===== src/rtl/seven_seg_scan.sv =====
// Multiplexed 7-segment scanner: double-buffered hex value, per-digit blank slots, anti-ghost gap.
// Optional blinking digits when SEVEN_SEG_BLINK_EN is defined (adds blink_mask port and frame counter).
module seven_seg_scan #(
  parameter int NUM_DIGITS   = 4,
  parameter int REFRESH_DIV  = 50000,
  parameter int BLANK_CYCLES = 500,
  parameter bit ACTIVE_LOW   = 1'b1,
  parameter int BLINK_FRAMES = 64
) (
  input  logic                    clk,
  input  logic                    reset,
  input  logic                    load,
  input  logic [4*NUM_DIGITS-1:0] value,
  input  logic [NUM_DIGITS-1:0]   dp_in,
  input  logic [NUM_DIGITS-1:0]   blank_mask,
`ifdef SEVEN_SEG_BLINK_EN
  input  logic [NUM_DIGITS-1:0]   blink_mask,
`endif
  output logic [6:0]              seg,
  output logic                    dp,
  output logic [NUM_DIGITS-1:0]   an,
  output logic                    frame_done
);
  localparam int CW = (REFRESH_DIV > 1) ? $clog2(REFRESH_DIV) : 1;
  localparam int IW = (NUM_DIGITS > 1) ? $clog2(NUM_DIGITS) : 1;
  localparam logic [CW-1:0] BLANK_LAST = CW'(BLANK_CYCLES - 1);
  localparam logic [CW-1:0] ON_LAST    = CW'(REFRESH_DIV - BLANK_CYCLES - 1);
  localparam logic [IW-1:0] IDX_LAST   = IW'(NUM_DIGITS - 1);

  localparam logic [0:0] ST_BLANK = 1'b0;
  localparam logic [0:0] ST_ON    = 1'b1;

  localparam logic [6:0]            SEG_OFF = ACTIVE_LOW ? 7'h7F : 7'h00;
  localparam logic [NUM_DIGITS-1:0] AN_OFF  = ACTIVE_LOW ? '1 : '0;
  localparam logic                  DP_OFF  = ACTIVE_LOW;

  function automatic logic [6:0] hex7(input logic [3:0] h);
    case (h)
      4'h0: hex7 = 7'h3F;  4'h1: hex7 = 7'h06;  4'h2: hex7 = 7'h5B;  4'h3: hex7 = 7'h4F;
      4'h4: hex7 = 7'h66;  4'h5: hex7 = 7'h6D;  4'h6: hex7 = 7'h7D;  4'h7: hex7 = 7'h07;
      4'h8: hex7 = 7'h7F;  4'h9: hex7 = 7'h6F;  4'hA: hex7 = 7'h77;  4'hB: hex7 = 7'h7C;
      4'hC: hex7 = 7'h39;  4'hD: hex7 = 7'h5E;  4'hE: hex7 = 7'h79;  default: hex7 = 7'h71;
    endcase
  endfunction

  logic [0:0]              state_q, state_d;
  logic [CW-1:0]           cnt_q, cnt_d;
  logic [IW-1:0]           idx_q, idx_d;
  logic [4*NUM_DIGITS-1:0] pend_val_q, pend_val_d, act_val_q, act_val_d;
  logic [NUM_DIGITS-1:0]   pend_dp_q, pend_dp_d, act_dp_q, act_dp_d;
  logic [NUM_DIGITS-1:0]   pend_blank_q, pend_blank_d, act_blank_q, act_blank_d;
  logic                    dirty_q, dirty_d;
  logic [6:0]              seg_q, seg_d;
  logic                    dp_q, dp_d;
  logic [NUM_DIGITS-1:0]   an_q, an_d;
  logic                    frame_done_q, frame_done_d;
  logic                    frame_end, lit, dark;
  logic [3:0]              nib;

`ifdef SEVEN_SEG_BLINK_EN
  localparam int FW = (2 * BLINK_FRAMES > 1) ? $clog2(2 * BLINK_FRAMES) : 1;
  logic [NUM_DIGITS-1:0] pend_blink_q, pend_blink_d, act_blink_q, act_blink_d;
  logic [FW-1:0]         frame_cnt_q, frame_cnt_d;
`endif

  // Scan sequencer: BLANK gap then ON slot per digit.
  always_comb begin
    state_d   = state_q;
    cnt_d     = cnt_q + 1'b1;
    idx_d     = idx_q;
    frame_end = 1'b0;
    case (state_q)
      ST_BLANK: if (cnt_q == BLANK_LAST) begin
        state_d = ST_ON;
        cnt_d   = '0;
      end
      default: if (cnt_q == ON_LAST) begin
        state_d   = ST_BLANK;
        cnt_d     = '0;
        frame_end = (idx_q == IDX_LAST);
        idx_d     = frame_end ? '0 : idx_q + 1'b1;
      end
    endcase
  end

  // Pending buffer takes loads any time; it reaches the display only at a frame boundary.
  always_comb begin
    pend_val_d   = pend_val_q;
    pend_dp_d    = pend_dp_q;
    pend_blank_d = pend_blank_q;
    act_val_d    = act_val_q;
    act_dp_d     = act_dp_q;
    act_blank_d  = act_blank_q;
    dirty_d      = dirty_q;
`ifdef SEVEN_SEG_BLINK_EN
    pend_blink_d = pend_blink_q;
    act_blink_d  = act_blink_q;
    frame_cnt_d  = frame_cnt_q;
    if (frame_end)
      frame_cnt_d = (frame_cnt_q == FW'(2 * BLINK_FRAMES - 1)) ? '0 : frame_cnt_q + 1'b1;
`endif
    if (frame_end && dirty_q) begin
      act_val_d   = pend_val_q;
      act_dp_d    = pend_dp_q;
      act_blank_d = pend_blank_q;
`ifdef SEVEN_SEG_BLINK_EN
      act_blink_d = pend_blink_q;
`endif
      dirty_d     = 1'b0;
    end
    if (load) begin
      pend_val_d   = value;
      pend_dp_d    = dp_in;
      pend_blank_d = blank_mask;
`ifdef SEVEN_SEG_BLINK_EN
      pend_blink_d = blink_mask;
`endif
      dirty_d      = 1'b1;
    end
  end

  always_comb begin
`ifdef SEVEN_SEG_BLINK_EN
    dark = act_blink_q[idx_q] && (frame_cnt_q >= FW'(BLINK_FRAMES));
`else
    dark = 1'b0;
`endif
    nib          = act_val_q[{idx_q, 2'b00} +: 4];
    lit          = (state_q == ST_ON) && !act_blank_q[idx_q] && !dark;
    an_d         = lit ? (AN_OFF ^ (NUM_DIGITS'(1) << idx_q)) : AN_OFF;
    seg_d        = lit ? (ACTIVE_LOW ? ~hex7(nib) : hex7(nib)) : SEG_OFF;
    dp_d         = (lit && act_dp_q[idx_q]) ? ~DP_OFF : DP_OFF;
    frame_done_d = frame_end;
  end

  always_ff @(posedge clk) begin
    if (reset) begin
      state_q      <= ST_BLANK;
      cnt_q        <= '0;
      idx_q        <= '0;
      pend_val_q   <= '0;
      pend_dp_q    <= '0;
      pend_blank_q <= '0;
      act_val_q    <= '0;
      act_dp_q     <= '0;
      act_blank_q  <= '0;
      dirty_q      <= 1'b0;
      seg_q        <= SEG_OFF;
      dp_q         <= DP_OFF;
      an_q         <= AN_OFF;
      frame_done_q <= 1'b0;
`ifdef SEVEN_SEG_BLINK_EN
      pend_blink_q <= '0;
      act_blink_q  <= '0;
      frame_cnt_q  <= '0;
`endif
    end else begin
      state_q      <= state_d;
      cnt_q        <= cnt_d;
      idx_q        <= idx_d;
      pend_val_q   <= pend_val_d;
      pend_dp_q    <= pend_dp_d;
      pend_blank_q <= pend_blank_d;
      act_val_q    <= act_val_d;
      act_dp_q     <= act_dp_d;
      act_blank_q  <= act_blank_d;
      dirty_q      <= dirty_d;
      seg_q        <= seg_d;
      dp_q         <= dp_d;
      an_q         <= an_d;
      frame_done_q <= frame_done_d;
`ifdef SEVEN_SEG_BLINK_EN
      pend_blink_q <= pend_blink_d;
      act_blink_q  <= act_blink_d;
      frame_cnt_q  <= frame_cnt_d;
`endif
    end
  end

  assign seg        = seg_q;
  assign dp         = dp_q;
  assign an         = an_q;
  assign frame_done = frame_done_q;
endmodule


===== config.mk =====
export PLATFORM = asap7
export DESIGN_NAME = seven_seg_scan
export DESIGN_NICKNAME = d
export VERILOG_FILES = /design/src/rtl/seven_seg_scan.sv
export SDC_FILE = /design/constraint.sdc
export NUM_CORES = 1
export LEC_CHECK = 0
export BUFFER_PORTS_ARGS = -buffer_cell BUFx2_ASAP7_75t_R
export CORE_UTILIZATION = 45
export CORNER = WC
export CTS_CLUSTER_SIZE = 25
export DETAILED_ROUTE_END_ITERATION = 8
export PLACE_DENSITY = 0.63
export SLEW_MARGIN = 40
export SYNTH_ARGS = -nofsm -noshare
export SYNTH_HDL_FRONTEND = slang
export SYNTH_SLANG_ARGS = --single-unit

===== constraint.sdc =====
# times in ps, capacitances in fF
create_clock -name clk -period 520 [get_ports clk]
set_input_delay 26 -clock clk [delete_from_list [all_inputs] [get_ports clk]]
set_output_delay 26 -clock clk [all_outputs]
set_load 10 [all_outputs]

==> results of run 1 <==
-- cell families (layout without fill, tap and decap cells) --
family	Yosys count	count (layout)	synth area share [%]
XOR/XNOR	6	6	1.67
adder cells (fa/ha/maj)	1	1	0.228
AND/OR/NAND/NOR	145	145	22.6
buffers and inverters	128	177	14.1
AO/OA/AOI/OAI	90	90	20.4
flip-flops	81	81	41.0
-- sequential cells by signal, indices dropped and copies added (netlist names), 2 cells and up --
register and cells:
act_val_q 16, cnt_q 16, an 4, act_dp_q 4, act_blank_q 4, pend_blank_q 4, seg 7, pend_dp_q 4
pend_val_q 16, idx_q 2
-- synth_stat cells, drive strengths merged --
| library cell | n | area [µm²] |
|---|---|---|
| DFFHQN | 81 | 23.6 |
| BUF | 71 | 5.63 |
| NAND2 | 63 | 5.51 |
| OA211 | 58 | 6.77 |
| INV | 57 | 2.49 |
| AND2 | 21 | 1.84 |
| AND3 | 16 | 1.40 |
| OR3 | 15 | 1.31 |
| AND4 | 8 | 0.816 |
| AO211 | 7 | 1.63 |
| AOI211 | 7 | 1.22 |
| AO21 | 6 | 0.525 |
| OR2 | 6 | 0.525 |
| OR4 | 6 | 0.612 |
| NOR2 | 5 | 0.437 |
| OAI21 | 4 | 0.467 |
| OR5 | 4 | 0.467 |
| XNOR2 | 3 | 0.481 |
| XOR2 | 3 | 0.481 |
| AO221 | 2 | 0.292 |
| OA21 | 2 | 0.204 |
| AND5 | 1 | 0.117 |
| AO31 | 1 | 0.233 |
| AO33 | 1 | 0.146 |
| AOI21 | 1 | 0.117 |
| MAJ | 1 | 0.131 |
| OA222 | 1 | 0.175 |
-- worst max-delay path, cell delays in order, from the launching register on --
cell and delay, ps:
DFFHQNx1 106, OR2x2 46, OR5x1 78, OR5x1 74, BUFx6f 58, NAND2x1 31
OA211x2 43
-- path summary, 6_finish.rpt --
check                               start      endpoint  slack [ps]  cells past startpoint
worst min-delay path                reset       state_q          28                      5
worst max-delay path            cnt_q[15]  act_val_q[3]          51                      6
worst max register to register  cnt_q[15]  act_val_q[3]          51                      6
worst min register to register  cnt_q[11]     cnt_q[11]         104                      2
-- timing repair --
action,CTS,global route
setup buffers,0,0
hold buffers,27,25
endpoints found under the hold margin,26,25
-- routing by layer --
layer	part of all wire (%)	GRT usage (%)	vias to the layer above
M6	0	0	0
M5	3.1	2.48	0
M7	0	0	-
M1	-	-	1564
M2	48	15.0	1879
M3	43	10.5	110
M4	5.5	1.99	24
-- through the flow --
stage / util [%] / area (µm²) / power, µW / worst slack (ps) / hold slack (ps)
after global routing: 51.1 / 63.8 / 266 / 34.0 / 23.1
after floorplan: - / 57.6 / 171 / 48.5 / 17.3
after detailed placement: 46.7 / 58.3 / 172 / 58.5 / 57.0
after CTS: 49.6 / 62.0 / 258 / 53.6 / 1.71
after global placement: 46.6 / 58.2 / 172 / 61.4 / 57.3
final: 51.1 / 63.8 / 258 / 50.6 / 27.9
-- cell type report --
type	instances	area, µm²
inverters	57	2.52
repair buffers	104	7.70
multi-input cells	242	25.9
clock inverters	3	0.262
well taps	82	2.39
flip-flops and latches	81	23.6
fillers	632	61.1
clock buffers	13	1.39
-- report_power, final --
group          leakage (µW)  internal, µW  switching [µW]
registers             0.223           148            2.39
clock network        0.0266          37.7            49.5
logic                 0.565          12.1            8.05
total                 0.814           198            59.9
==> results by group, run 1 <==
Status
  • Outcome: finished clean

Floorplanning
  • Starting Density: a little under half
  • IO Pins: 40
  • Core area: approximately 120 µm²
  • Cell Rows: 41
  • DIE HEIGHT: approximately 13 µm
  • Die ar.: around 180 µm²
  • Die Wd: 13.3 µm

CTS
  • CTS root buf: BUFx4
  • Clock transition at path regs: 37 ps
  • Skew-Pair Late Insertion Delay: between 90 and 100 ps
  • Clock Tree Buf Depth: 2
  • Clock H-tree levels: 3
  • Clk sinks: 81
  • TritonCTS clock tree: done
  • CTS resizes: 0
  • CTS buffer count: 9

Worst setup path
  • Startpoint types: register
  • Crit. End Element: register
  • Critical Path AT: 542 ps
  • Max Fanout on Critical Path: 48
  • Critical path class: reg -> reg
  • CP Data Required Time: about 590 ps

Routing
  • Via/cell ratio: 6.15
  • Final ANT Viol Nets: 0
  • Iter 0 DRT Violations: 147
  • Vias: 3,577
  • Routed WL per cell: around 1.5 µm
  • Drt first pass iters: 4
  • M3 WL: between 300 and 400 µm
  • WL M2: between 400 and 500 µm
  • DRC: 0
  • WL M4: between 40 and 50 µm
  • Routed WL: between 800 and 900 µm

Synth
  • Synthesized cell area: 57.6 µm²
  • Syn_nets: between 400 and 500
  • Library cells used by synthesis: 30
  • Synth Register Bits: between 80 and 90
  • Synth warn: 1
  • Cells after Synth: around 450
  • Syn Area/Cell: 0.128 µm²
  • Register area share after synthesis: between 40% and 50%

GRT
  • Gr ovfl total: 0
  • Gr usage total: 6.03%
  • Vias in the first global route: around 3,300
  • Wire length of the first global-routing pass: around 1400 µm
  • Pin count of the biggest net entering global routing: approximately 50

Finish
  • Commonest non-fill, non-tap cell in the layout: BUFx2
  • Fin nets: around 520
  • # diodes: 0
  • Most frequent cells in the layout: 100 x BUFx2, 81 x DFFHQNx1, 63 x NAND2x1
  • Non-Filler Instances: between 500 and 600
  • Area Growth Syn to Fin: 10.6%
  • Share of cells above drive strength 1: 45.2%

STA
  • Setup Skew: around 6.2 ps
  • Final setup violation count: 0
  • Max_slew headroom: a little under half
  • Max frequency: approximately 2100 MHz
  • Setup TNS Final: 0 ps
  • RSZ-0062 raised after global routing: no
  • Tmin final: about 470 ps
  • Worst slew pin tran: 172 ps
  • Fin crit share: around nine tenths
  • Final Max Slew Viols: 0
  • Hold Violations, Final: 0

Hold path
  • Type of the most critical hold path: in -> reg

Flow run
  • Max_cap viols: 0

Pwr
  • Leak Pwr: slightly above 0.8 µW
  • Pwr/cell area: 4050 nW/µm²
  • Worst VDD drop: 1.84 mV

Place
  • Post-DP HPWL: about 600 µm
  • Input/output buffers: 39
  • RD Place Congestion: roughly 0.54
  • Placed instance count: 514
(Power assumes the default switching activity.)
==> inputs of run 2 (changes only) <==
--- a/config.mk
+++ b/config.mk
@@ -5,6 +5,7 @@
 export SDC_FILE = /design/constraint.sdc
 export NUM_CORES = 1
 export LEC_CHECK = 0
+export ABC_AREA = 1
 export BUFFER_PORTS_ARGS = -buffer_cell BUFx2_ASAP7_75t_R
 export CORE_UTILIZATION = 45
 export CORNER = WC
==> constraint.sdc (replaced) <==
# times in ps, capacitances in fF
create_clock -name clk -period 605 [get_ports clk]
set_input_delay 30.25 -clock clk [delete_from_list [all_inputs] [get_ports clk]]
set_output_delay 30.25 -clock clk [all_outputs]
set_load 10 [all_outputs]
==> results by group, run 2 <==
Status
  • Outcome: finished clean

STA
  • Hold Violations, Final: 0
  • Setup TNS Final: 0 ps
  • Final setup violation count: 0
  • Tmin final: around 440 ps
  • Worst slew pin tran: roughly 180 ps
  • RSZ-0062 raised after global routing: no
  • WHS: 6.69 ps
  • Fin crit share: between 70% and 80%
  • Max frequency: 2300 MHz
  • Setup Skew: slightly above 7 ps
  • Worst setup margin: around 170 ps
  • Final Max Slew Viols: 0
  • Max_slew headroom: around 45%

Worst setup path
  • Max Fanout on Critical Path: 9
  • R2R cell count: 8
  • R2R Setup Slk: roughly 170 ps
  • Critical path class: reg -> reg
  • CP Data Required Time: a little under 700 ps
  • Startpoint types: register
  • Critical Path Source: idx_q[1]
  • Critical Path AT: 525 ps
  • Worst r2r src: idx_q[1]
  • Reg2reg end: seg[1]
  • Crit. End Element: register

Routing
  • Vias: between 3,000 and 4,000
  • WL M2: about 390 µm
  • Iter 0 DRT Violations: 32
  • WL M4: ~41 µm
  • Routed WL: between 800 and 900 µm
  • Routed WL per cell: about 1.4 µm
  • M3 WL: 415 µm
  • Final ANT Viol Nets: 0
  • DRC: 0
  • Drt first pass iters: 4
  • Via/cell ratio: between 5 and 6

Place
  • Input/output buffers: 39
  • RD Place Congestion: 0.529
  • Dpl ws: 175 ps
  • Post-DP HPWL: 637 µm

Floorplanning
  • DIE HEIGHT: 13.8 µm
  • IO Pins: 40
  • Cell Rows: 43
  • Die Wd: around 14 µm
  • Starting Density: 46.0%
  • Die ar.: 191 µm²
  • Core area: ~140 µm²

Pwr
  • Overall power: about 230 µW
  • Leak Pwr: approximately 0.96 µW
  • Pwr/cell area: roughly 3200 nW/µm²
  • Worst VDD drop: roughly 1.5 mV

Finish
  • Area Growth Syn to Fin: 12.2%
  • # diodes: 0
  • Fin nets: between 500 and 600
  • Regs by FF count: act_val_q x16, cnt_q x16, pend_val_q x16
  • Most frequent cells in the layout: 82 x NAND2x1, 82 x BUFx2, 80 x DFFHQNx1
  • Number of fillers in the final layout: between 700 and 800
  • Share of cells above drive strength 1: between 40% and 50%

CTS
  • CTS buffer count: 9
  • CTS resizes: 0
  • Clock Tree Buf Depth: 2
  • TritonCTS clock tree: done
  • Skew-Pair Late Insertion Delay: roughly 95 ps
  • Post-CTS Setup Inserts: 0
  • Cts hold-fix bufs: 26
  • CTS root buf: BUFx4
  • Clock H-tree levels: 3
  • Clk sinks: 81
  • Clock transition at path regs: 38 ps

Synth
  • Count leader, synth: NAND2x1
  • Syn Area/Cell: roughly 0.13 µm²
  • Synth warn: 1
  • Synthesized cell area: roughly 63 µm²
  • Post-synth top area cell: DFFHQNx1
  • Synth top area share: ~38%
  • Synth top cells by count: 82 x NAND2x1, 81 x DFFHQNx1, 52 x INVx1, 39 x BUFx2, 31 x OAI21x1
  • Register area share after synthesis: between 30% and 40%
  • Cells after Synth: ~480
  • Synth Register Bits: 81
  • Library cells used by synthesis: 33
  • Top post-synthesis cells by area: DFFHQNx1 38%, NAND2x1 11%, NOR2x2 6.5%, OAI21x1 5.8%, AND2x4 4.6%
  • Fraction of registers with async set/reset: 0%
  • Post-synth top flop: DFFHQNx1
  • Syn_nets: ~500

Hold path
  • Hold path cells: 3
  • Hold_sp: value[9]
  • Hold endpoint: pend_val_q[9]
  • Type of the most critical hold path: in -> reg

GRT
  • Pin count of the biggest net entering global routing: 46
  • Vias in the first global route: 3,465
  • Gr usage total: 5.99%
  • Gr ovfl total: 0
  • Wire length of the first global-routing pass: between 1000 and 1500 µm

Flow run
  • Max_cap viols: 0
## run 2: changes by cell type after synthesis, sizes merged, moves of 9 or more
cell,change
AND2,+12
AOI22,+9
BUF,-26
NAND2,+23
NOR2,+46
NOR3,+10
OA211,-34
OAI21,+27
OR3,-12
## run 2: final cells by class
class / instances / area [µm²] / area share (%)
clock inverter: 3 / 0.248 / 0.351
tap: 86 / 2.51 / 3.55
clock buffer: 13 / 1.52 / 2.15
timing repair buffer: 87 / 6.84 / 9.69
multi-input combinational: 293 / 33.2 / 47.0
sequential: 81 / 23.6 / 33.5
inverter: 57 / 2.62 / 3.72
## run 2: report_power, final
group / internal, µW / leakage, µW / switching [µW]
Combinational: 9.46 / 0.709 / 7.21
Sequential: 127 / 0.223 / 3.66
Clock: 37.3 / 0.0301 / 42.7
## run 2: cell families after synthesis
| group | count (synthesis) | synth area share, % |
|---|---|---|
| AND/OR/NAND/NOR | 199 | 34.5 |
| flip-flops | 81 | 37.6 |
| XOR/XNOR | 8 | 2.04 |
| buffers and inverters | 102 | 9.63 |
| adder cells (fa/ha/maj) | 1 | 0.209 |
| AO/OA/AOI/OAI | 85 | 16.1 |
## run 2: worst max-delay path, cell delays in order (launching register included)
cell and delay, ps:
DFFHQNx1 124, NOR2x2 69, INVx2 30, NOR2x1 23, OR3x1 54, NOR2x2 49
INVx2 34, AOI21x1 27, NAND2x1 15
## run 2: per-layer routing
layer  track usage [%]  share of wire, %
M6                   0                 0
M7                   0                 0
M2                13.3                44
M3                11.1                47
M5                3.03               4.3
M4                2.02               4.6
## run 2: worst max-delay path by stage
stage                     endpoint  slack, ps  cells past startpoint
finish                      seg[1]        169                      8
CTS                        dirty_q        168                      7
floorplan           act_blank_q[3]        198                      8
detailed placement   act_val_q[13]        175                      8
global route               dirty_q        148                      7
global placement     act_val_q[13]        139                      8
## run 2: metrics by stage
step	utilization (%)	std cells	instance area (µm²)
6_report	51.6	620	70.6
5_1_grt	51.6	620	70.6
4_1_cts	50.5	604	69.1
3_5_place_dp	47.9	562	65.4
3_3_place_gp	47.6	560	65.1
2_1_floorplan	-	476	62.9
